### src/rtl/fifo_drain_if.sv
// fifo_drain_if: FIFO-side and stream-side signals of the drain stage.
//   fifo_empty/fifo_data/fifo_pop : show-ahead FIFO read port
//   flush                         : synchronous discard of buffered words
//   out_valid/out_ready/out_data  : valid/ready output stream
//   drain_count                   : delivered-word counter (DRAIN_CNT_EN only)
// slave is the drain stage's view; master is the environment's view.
interface fifo_drain_if #(
    parameter int WIDTH = 8
`ifdef DRAIN_CNT_EN
    ,
    parameter int CNT_W = 16
`endif
);
    logic             fifo_empty;
    logic [WIDTH-1:0] fifo_data;
    logic             fifo_pop;
    logic             flush;
    logic             out_valid;
    logic             out_ready;
    logic [WIDTH-1:0] out_data;
`ifdef DRAIN_CNT_EN
    logic [CNT_W-1:0] drain_count;
`endif

    modport slave (
        input  fifo_empty, fifo_data, flush, out_ready,
        output fifo_pop, out_valid, out_data
`ifdef DRAIN_CNT_EN
        ,
        output drain_count
`endif
    );

    modport master (
        output fifo_empty, fifo_data, flush, out_ready,
        input  fifo_pop, out_valid, out_data
`ifdef DRAIN_CNT_EN
        ,
        input  drain_count
`endif
    );
endinterface

### src/rtl/fifo_drain_stage.sv
// fifo_drain_stage: pops a show-ahead FIFO into a 2-entry skid buffer driving a valid/ready stream.
//   clk_i  : clock, all state on posedge
//   rst_ni : asynchronous active-low reset
//   bus    : fifo_drain_if.slave (FIFO read port, flush, output stream, optional drain_count)
// Optional feature macro DRAIN_CNT_EN adds the wrapping drain_count counter.
module fifo_drain_stage #(
    parameter int WIDTH = 8
`ifdef DRAIN_CNT_EN
    ,
    parameter int CNT_W = 16
`endif
) (
    input logic         clk_i,
    input logic         rst_ni,
    fifo_drain_if.slave bus
);
    typedef enum logic [1:0] {EMPTY, ONE, TWO} occ_e;

    occ_e             occ_q, occ_d;
    logic [WIDTH-1:0] entry0_q, entry0_d;
    logic [WIDTH-1:0] entry1_q, entry1_d;
    logic             pop, deq;

    // pop looks only at registered occupancy and FIFO flags, so out_ready never reaches fifo_pop
    assign pop           = !bus.flush && !bus.fifo_empty && (occ_q != TWO);
    assign deq           = (occ_q != EMPTY) && bus.out_ready;
    assign bus.fifo_pop  = rst_ni && pop;
    assign bus.out_valid = (occ_q != EMPTY);
    assign bus.out_data  = entry0_q;

    always_comb begin
        occ_d    = occ_q;
        entry0_d = entry0_q;
        entry1_d = entry1_q;
        case (occ_q)
            EMPTY: if (pop) begin
                occ_d    = ONE;
                entry0_d = bus.fifo_data;
            end
            ONE: begin
                if (pop && deq) begin
                    entry0_d = bus.fifo_data;
                end else if (pop) begin
                    occ_d    = TWO;
                    entry1_d = bus.fifo_data;
                end else if (deq) begin
                    occ_d    = EMPTY;
                end
            end
            TWO: if (deq) begin
                occ_d    = ONE;
                entry0_d = entry1_q;
            end
            default: occ_d = EMPTY;
        endcase
        if (bus.flush) occ_d = EMPTY;
    end

    always_ff @(posedge clk_i or negedge rst_ni) begin
        if (!rst_ni) begin
            occ_q    <= EMPTY;
            entry0_q <= '0;
            entry1_q <= '0;
        end else begin
            occ_q    <= occ_d;
            entry0_q <= entry0_d;
            entry1_q <= entry1_d;
        end
    end

`ifdef DRAIN_CNT_EN
    logic [CNT_W-1:0] cnt_q, cnt_d;

    // a deq in a flush cycle still counts; flush never clears the counter
    assign cnt_d           = cnt_q + CNT_W'(deq);
    assign bus.drain_count = cnt_q;

    always_ff @(posedge clk_i or negedge rst_ni) begin
        if (!rst_ni) cnt_q <= '0;
        else         cnt_q <= cnt_d;
    end
`endif
endmodule

### src/flat_wrapper.sv
// flat-port wrapper written by rule: the top's interface ports become plain ports
module fifo_drain_stage_flat 
#(
    parameter int WIDTH = 8

)
  (clk_i, rst_ni, bus_fifo_empty, bus_fifo_data, bus_flush, bus_out_ready, bus_fifo_pop, bus_out_valid, bus_out_data);
  fifo_drain_if #(.WIDTH(WIDTH)) bus_i ();
  input logic clk_i;
  input logic rst_ni;
  input wire logic [$bits(bus_i.fifo_empty)-1:0] bus_fifo_empty;
  input wire logic [$bits(bus_i.fifo_data)-1:0] bus_fifo_data;
  input wire logic [$bits(bus_i.flush)-1:0] bus_flush;
  input wire logic [$bits(bus_i.out_ready)-1:0] bus_out_ready;
  output wire logic [$bits(bus_i.fifo_pop)-1:0] bus_fifo_pop;
  output wire logic [$bits(bus_i.out_valid)-1:0] bus_out_valid;
  output wire logic [$bits(bus_i.out_data)-1:0] bus_out_data;
  assign bus_i.fifo_empty = bus_fifo_empty;
  assign bus_i.fifo_data = bus_fifo_data;
  assign bus_i.flush = bus_flush;
  assign bus_i.out_ready = bus_out_ready;
  assign bus_fifo_pop = bus_i.fifo_pop;
  assign bus_out_valid = bus_i.out_valid;
  assign bus_out_data = bus_i.out_data;
  fifo_drain_stage #(.WIDTH(WIDTH)) u_core (.clk_i(clk_i), .rst_ni(rst_ni), .bus(bus_i));
endmodule
### config.mk
export PLATFORM = asap7
export DESIGN_NAME = fifo_drain_stage_flat
export DESIGN_NICKNAME = d
export VERILOG_FILES = /design/src/rtl/fifo_drain_if.sv /design/src/rtl/fifo_drain_stage.sv /design/src/flat_wrapper.sv
export SDC_FILE = /design/constraint.sdc
export NUM_CORES = 1
export LEC_CHECK = 0
export BUFFER_PORTS_ARGS = -buffer_cell BUFx4_ASAP7_75t_R
export CORE_MARGIN = 1
export CORE_UTILIZATION = 47
export CORNER = TC
export CTS_CLUSTER_SIZE = 16
export DETAILED_ROUTE_END_ITERATION = 8
export PLACE_DENSITY = 0.71
export SLEW_MARGIN = 30
export SYNTH_ARGS = -nofsm -noshare
export SYNTH_HDL_FRONTEND = slang
export SYNTH_SLANG_ARGS = --single-unit
### constraint.sdc
# times in ps, capacitances in fF
create_clock -name clk_i -period 510 [get_ports clk_i]
set_input_delay 51 -clock clk_i [delete_from_list [all_inputs] [get_ports clk_i]]
set_output_delay 51 -clock clk_i [all_outputs]
set_load 5 [all_outputs]
==> results of run 1 <==
[synth_stat cells (2+ instances only)]
cell / count
DFFASRHQNx1_ASAP7_75t_R: 18
OR3x1_ASAP7_75t_R: 2
AND2x2_ASAP7_75t_R: 2
NAND2x1_ASAP7_75t_R: 11
INVx1_ASAP7_75t_R: 17
BUFx2_ASAP7_75t_R: 5
OR4x1_ASAP7_75t_R: 8
AO21x1_ASAP7_75t_R: 9
AND3x1_ASAP7_75t_R: 12
OA21x2_ASAP7_75t_R: 16
[metrics by stage]
stage | power, mW | area (sq um) | util, % | std cells | setup slack (ps)
after floorplan | 0.0915 | 15.6 | - | 127 | 281
after global placement | 0.104 | 18.2 | 60.7 | 182 | 223
after detailed placement | 0.105 | 18.2 | 60.7 | 182 | 220
after CTS | 0.130 | 18.6 | 62.0 | 186 | 163
after global routing | 0.133 | 18.6 | 62.0 | 186 | 151
final | 0.129 | 18.6 | 62.0 | 186 | 164
[power breakdown]
part / switching (mW) / total (mW) / internal (mW)
logic: 0.0227 / 0.0473 / 0.0247
registers: 0.00596 / 0.0558 / 0.0499
clock network: 0.0130 / 0.0256 / 0.0126
[final timing paths]
check | start | endpoint | slack, ps
setup reg to reg | u_core.occ_q[0] | u_core.entry1_q[6] | 217
max in group asynchronous | rst_ni | u_core.occ_q[0] | 486
hold reg to reg | u_core.entry1_q[3] | u_core.entry1_q[3] | 69
min in group clk_i | bus_flush | u_core.occ_q[0] | 20
setup / recovery | u_core.occ_q[0] | bus_fifo_pop | 164
hold / removal | rst_ni | u_core.bus.out_data[6] | 5
[flip-flops by register name, indices dropped and copies added, names as in the netlist]
name	flops
u_core.entry1_q	8
u_core.occ_q	2
u_core.bus.out_data	8
[cells by family (layout without fill, tap and decap cells)]
| family | Yosys count | count (layout) | share of synthesized area [%] |
|---|---|---|---|
| compound gates | 28 | 28 | 19.1 |
| flops | 18 | 18 | 46.0 |
| buf+inv | 25 | 44 | 10.8 |
| simple gates | 38 | 38 | 23.9 |
| other cells | 1 | 18 | 0.295 |
[final cells by class]
class,instances,area [sq um]
tap,40,1.17
multi-input combinational,66,6.37
fill,184,11.4
tie,18,0.787
clock buffer,4,0.394
sequential,18,6.82
timing repair buffer,22,2.25
inverter,18,0.831
[cells in the final DEF (no fill, tap or decap)]
| master | instances |
|---|---|
| BUFx4_ASAP7_75t_R | 22 |
| DFFASRHQNx1_ASAP7_75t_R | 18 |
| TIEHIx1_ASAP7_75t_R | 18 |
| INVx1_ASAP7_75t_R | 17 |
| OA21x2_ASAP7_75t_R | 16 |
| AND3x1_ASAP7_75t_R | 12 |
| NAND2x1_ASAP7_75t_R | 11 |
| AO21x1_ASAP7_75t_R | 9 |
| OR4x1_ASAP7_75t_R | 8 |
| BUFx2_ASAP7_75t_R | 3 |
| AND2x2_ASAP7_75t_R | 2 |
| OR3x1_ASAP7_75t_R | 2 |
| INVx4_ASAP7_75t_R | 1 |
| NOR2x1_ASAP7_75t_R | 1 |
| OAI21x1_ASAP7_75t_R | 1 |
| AOI21x1_ASAP7_75t_R | 1 |
| OR5x1_ASAP7_75t_R | 1 |
| NOR3x1_ASAP7_75t_R | 1 |
| AOI211x1_ASAP7_75t_R | 1 |
| BUFx8_ASAP7_75t_R | 1 |
[per-layer routing]
layer	wire, um	up-vias
M7	0	-
M6	0	0
M5	12	0
M4	27	13
M3	112	55
M2	96	561
M1	-	420
[critical path, cell delays in order (launching register included)]
cell and delay (ps):
DFFASRHQNx1_ASAP7_75t_R 112, NAND2x1_ASAP7_75t_R 70, AND3x1_ASAP7_75t_R 36, BUFx4_ASAP7_75t_R 30
==> metrics.yaml, run 1 <==
run_status:
  result_of_the_run: "complete, no violations"
critical_path:
  timing.critical_path.required_ps: 459
  data_arrival_time_of_the_critical_path_ps: 295
  crit_fanout: 16
  setup.worst_path.class: "flip-flop to output pin"
  critPathLaunchType: "flip-flop"
  reg2regPathDepth: 3
  timing.critical_path.to_type: "output pin"
route:
  drtIter0Drc: 5
  routed_wire_length_per_instance_um: 1.33
  final_antenna_net_count: 0
  dr_total_vias: 1049
  route.final.wire_length_um: 248
  viasPerCell: 5.64
  number_of_optimization_iterations_in_the_first_detailed_route_pass: 2
  drt_drc_violations_left: 0
yosys:
  synth_top_area_share_pct: 46.0
  seq_area_frac_synth_pct: 46.0
  syn-instance-count: 110
  synth_flop_cell: "DFFASRHQNx1_ASAP7_75t_R"
  ys.warnings.count: 1
  syn_area_sq_um: 14.8
  ys_types: 20
  ys_top_cells_by_area: "DFFASRHQNx1_ASAP7_75t_R 46%, OA21x2_ASAP7_75t_R 11%, AND3x1_ASAP7_75t_R 7.1%"
  synth.ff_latch_count: 18
  postSynth.asyncResetShare_pct: 100
  postSynthAreaPerCell_sq_um: 0.135
  synth_top_cell_by_area: "DFFASRHQNx1_ASAP7_75t_R"
clocking:
  post-cts-setup-buffers: 0
  cts_max_path_buffers: 2
  htree_levels: 1
  postCtsHoldBufs: 0
  clock_tree.root_cell: "BUFx2_ASAP7_75t_R"
  clk_latency_ps: 46
  tritoncts: "built"
  cts_sinks: 18
  numCtsBuffers: 3
  clock_slew_at_the_register_clock_pins_of_the_worst_setup_and_hold_paths_ps: 32
  cts_resized: 0
sta:
  grt_setup_unrepaired: "no"
  final.period_utilization_pct: 67.8
  min_period_ps: 346
  finalClockSkew_ps: 4.18
  count_of_final_setup_violators: 0
  fmax_mhz: 2890
  timing.max_slew.rel_slack_pct: 58.3
  fin_setup_tns_ps: 0
  maxSlewViolCount: 0
  hold_slack_ps: 5.27
  worst-slew-pin-transition_ps: 133
  hold_viol_final: 0
place:
  place_congestion: 0.468
  detailedPlacementHpwl_um: 189
  io_buffer_count: 22
floorplanning:
  floorplan.core_area_sq_um: 30.0
  initial_utilization_pct: 49.4
  fp-row-count: 20
  die_width_um: 7.62
  floorplan.die.height_um: 7.62
  io-pin-count: 23
  fp.dieArea_sq_um: 58.0
global_routing:
  gr-usage-m4_pct: 2.26
  gr-max-usage-layer: "M2"
  grt_max_degree: 20
  fraction_of_m2_tracks_used_by_global_routing_pct: 13.0
  first_global_vias: 970
  grtUsageTotal_pct: 5.61
  grt_first_pass_wirelength_um: 430
  grt_remaining_overflow: 0
  use_m3_pct: 10.1
run:
  maxCapViolations: 0
pwr:
  total_leakage_power_nw: 12.6
  pwr_density_mw_per_mm2: 6920
  max-vdd-ir-drop_v: 0.00404
cells_and_area:
  diodes: 0
  num-nets-final: 160
  fraction_of_layout_cells_with_a_size_suffix_above_1_pct: 30.8
  flow.area_growth_from_synthesis_pct: 25.4
min_path:
  hold_path.class: "input pin to asynchronous set/reset pin"
Power figures use the tool's default switching activity.
==> run 2: changes to the inputs <==
--- a/config.mk
+++ b/config.mk
@@ -5,13 +5,14 @@
 export SDC_FILE = /design/constraint.sdc
 export NUM_CORES = 1
 export LEC_CHECK = 0
+export ABC_AREA = 1
 export BUFFER_PORTS_ARGS = -buffer_cell BUFx4_ASAP7_75t_R
 export CORE_MARGIN = 1
 export CORE_UTILIZATION = 47
 export CORNER = TC
 export CTS_CLUSTER_SIZE = 16
 export DETAILED_ROUTE_END_ITERATION = 8
-export PLACE_DENSITY = 0.71
+export PLACE_DENSITY = 0.7
 export SLEW_MARGIN = 30
 export SYNTH_ARGS = -nofsm -noshare
 export SYNTH_HDL_FRONTEND = slang
==> constraint.sdc (replaced) <==
# times in ps, capacitances in fF
create_clock -name clk_i -period 320 [get_ports clk_i]
set_input_delay 32 -clock clk_i [delete_from_list [all_inputs] [get_ports clk_i]]
set_output_delay 32 -clock clk_i [all_outputs]
set_load 5 [all_outputs]
==> run 2 against run 1 <==
  * Cell area rose by 19%
  * Hold slack better by 3.5 ps
  * Sequential cell count is the same
==> metrics.yaml, run 2 <==
run_status:
  result_of_the_run: "complete, no violations"
run:
  maxCapViolations: 0
sta:
  finalClockSkew_ps: 1.66
  hold_viol_final: 0
  worst-slew-pin-transition_ps: 96.3
  grt_setup_unrepaired: "no"
  fin_setup_tns_ps: 0
  timing.max_slew.rel_slack_pct: 69.9
  count_of_final_setup_violators: 0
  final.period_utilization_pct: 95.1
  fmax_mhz: 3290
  maxSlewViolCount: 0
  min_period_ps: 304
route:
  routed_wire_length_per_instance_um: 1.30
  number_of_optimization_iterations_in_the_first_detailed_route_pass: 2
  highest-signal-layer: "M5"
  wl_m4_um: 16
  drtIter0Drc: 14
  drt_drc_violations_left: 0
  final_antenna_net_count: 0
  detail_route.wirelength.m2_um: 105
  dr_total_vias: 1127
  m3_length_um: 135
  viasPerCell: 5.39
  route.final.wire_length_um: 271
place:
  placement.cell_area_sq_um: 21.5
  place_congestion: 0.465
  io_buffer_count: 22
  detailedPlacementHpwl_um: 217
cells_and_area:
  flow.area_growth_from_synthesis_pct: 22.5
  final_cell_mix: "25 x OAI21x1_ASAP7_75t_R, 22 x BUFx4_ASAP7_75t_R, 20 x INVx1_ASAP7_75t_R, 18 x DFFASRHQNx1_ASAP7_75t_R, 18 x TIEHIx1_ASAP7_75t_R"
  postLayoutCellArea_sq_um: 22.2
  fraction_of_layout_cells_with_a_size_suffix_above_1_pct: 30.3
  layout.cells.most_common: "OAI21x1_ASAP7_75t_R"
  diodes: 0
  num-nets-final: 179
floorplanning:
  die_width_um: 8.21
  io-pin-count: 23
  fp-row-count: 22
  initial_utilization_pct: 49.6
  fp.dieArea_sq_um: 67.4
  floorplan.die.height_um: 8.21
  floorplan.core_area_sq_um: 36.6
yosys:
  postSynth.asyncResetShare_pct: 100
  ys_types: 24
  ys_top_cells_by_area: "DFFASRHQNx1_ASAP7_75t_R 38%, OAI21x1_ASAP7_75t_R 16%, NAND2x2_ASAP7_75t_R 7.2%"
  ys.warnings.count: 1
  syn-instance-count: 121
  synth_most_common_cell: "OAI21x1_ASAP7_75t_R"
  synth_flop_cell: "DFFASRHQNx1_ASAP7_75t_R"
  synth.top_cells.by_count: "25 x OAI21x1_ASAP7_75t_R, 20 x INVx1_ASAP7_75t_R, 18 x DFFASRHQNx1_ASAP7_75t_R"
  postSynthAreaPerCell_sq_um: 0.150
  synth_top_area_share_pct: 37.6
  syn_area_sq_um: 18.1
  synth.ff_latch_count: 18
  seq_area_frac_synth_pct: 37.6
  synth_top_cell_by_area: "DFFASRHQNx1_ASAP7_75t_R"
clocking:
  clk_latency_ps: 45
  htree_levels: 1
  cts_sinks: 18
  clock_slew_at_the_register_clock_pins_of_the_worst_setup_and_hold_paths_ps: 36
  tritoncts: "built"
  clock_tree.root_cell: "BUFx2_ASAP7_75t_R"
  numCtsBuffers: 3
  cts_max_path_buffers: 2
min_path:
  hold_path.class: "input pin to flip-flop"
global_routing:
  grtUsageTotal_pct: 5.43
  grt_max_degree: 20
  grt_first_pass_wirelength_um: 471
  grt_remaining_overflow: 0
  first_global_vias: 1104
critical_path:
  setup.worst_path.class: "flip-flop to output pin"
  critPathMaxStageDelay_ps: 83
  timing.critical_path.cells: "INVx4, NOR2x2, INVx2, AND3x1, BUFx4"
  critPathLaunchType: "flip-flop"
  timing.critical_path.to_type: "output pin"
  cp_top_family: "buffers and inverters"
  data_arrival_time_of_the_critical_path_ps: 272
  critical-path-slowest-cell: "DFFASRHQNx1_ASAP7_75t_R"
  crit_fanout: 10
  timing.critical_path.required_ps: 288
  cp.buffers_inverters: 3
pwr:
  max-vdd-ir-drop_v: 0.00387
  total_leakage_power_nw: 14.3
  pwr_density_mw_per_mm2: 16200
==> run 2: what timing repair did <==
action / 4_1_cts / 5_1_grt
setup buffers: 0 / 2
endpoints found under the hold margin: 18 / 5
hold buffers: 1 / 1
setup endpoints to repair: 0 / 1
resized for setup: 0 / 0
==> run 2: through the flow <==
stage	cells	setup WS (ps)	total power, mW	hold WS, ps	utilization (%)
floorplan	138	78.8	0.285	10.8	-
global placement	201	59.4	0.315	42.0	58.8
finish	209	15.8	0.359	8.72	60.8
detailed placement	201	55.0	0.318	42.3	58.8
CTS	206	5.34	0.359	0.624	60.1
global route	209	3.82	0.373	8.03	60.8
==> run 2: cell type report <==
class / instances / area (sq um)
clock buffers: 4 / 0.394
fillers: 215 / 14.3
flip-flops and latches: 18 / 6.82
inverters: 23 / 1.08
well taps: 44 / 1.28
tie cells: 18 / 0.787
repair buffers: 28 / 2.74
multi-input cells: 74 / 9.11
==> run 2: routing by layer <==
metal | global-route usage [%] | up-vias
M6 | 0 | 0
M3 | 10.6 | 43
M4 | 1.90 | 14
M7 | 0 | -
M2 | 11.9 | 618
M1 | - | 452
M5 | 2.19 | 0
==> run 2: power breakdown <==
group	internal, mW	switching, mW
Sequential	0.110	0.0292
Combinational	0.0696	0.107
Clock	0.0201	0.0222
Total	0.200	0.159
==> run 2: worst min-delay path: stages <==
cell and delay (ps):
BUFx4_ASAP7_75t_R 23, NAND2x1_ASAP7_75t_R 13, OAI21x1_ASAP7_75t_R 8
==> run 2: path summary, 6_finish.rpt <==
check	slack [ps]	startpoint	endpoint	cells past startpoint
worst max-delay path	16	u_core.occ_q[0]	bus_fifo_pop	5
worst min-delay path	9	bus_fifo_data[2]	u_core.entry1_q[2]	3
worst max register to register	63	u_core.occ_q[0]	u_core.bus.out_data[5]	6
worst min register to register	57	u_core.entry1_q[2]	u_core.entry1_q[2]	1
max in group asynchronous	282	rst_ni	u_core.bus.out_data[7]	3
min in group asynchronous	14	rst_ni	u_core.entry1_q[5]	3
==> run 2: cells by family after synthesis <==
kind of cell	count (synthesis)	share of synthesized area [%]
buffers and inverters	28	11.9
DFF	18	37.6
and+or+nand+nor	37	25.6
AOI/OAI and AO/OA	36	23.8
xor gates and xnor gates	1	0.884
other	1	0.241
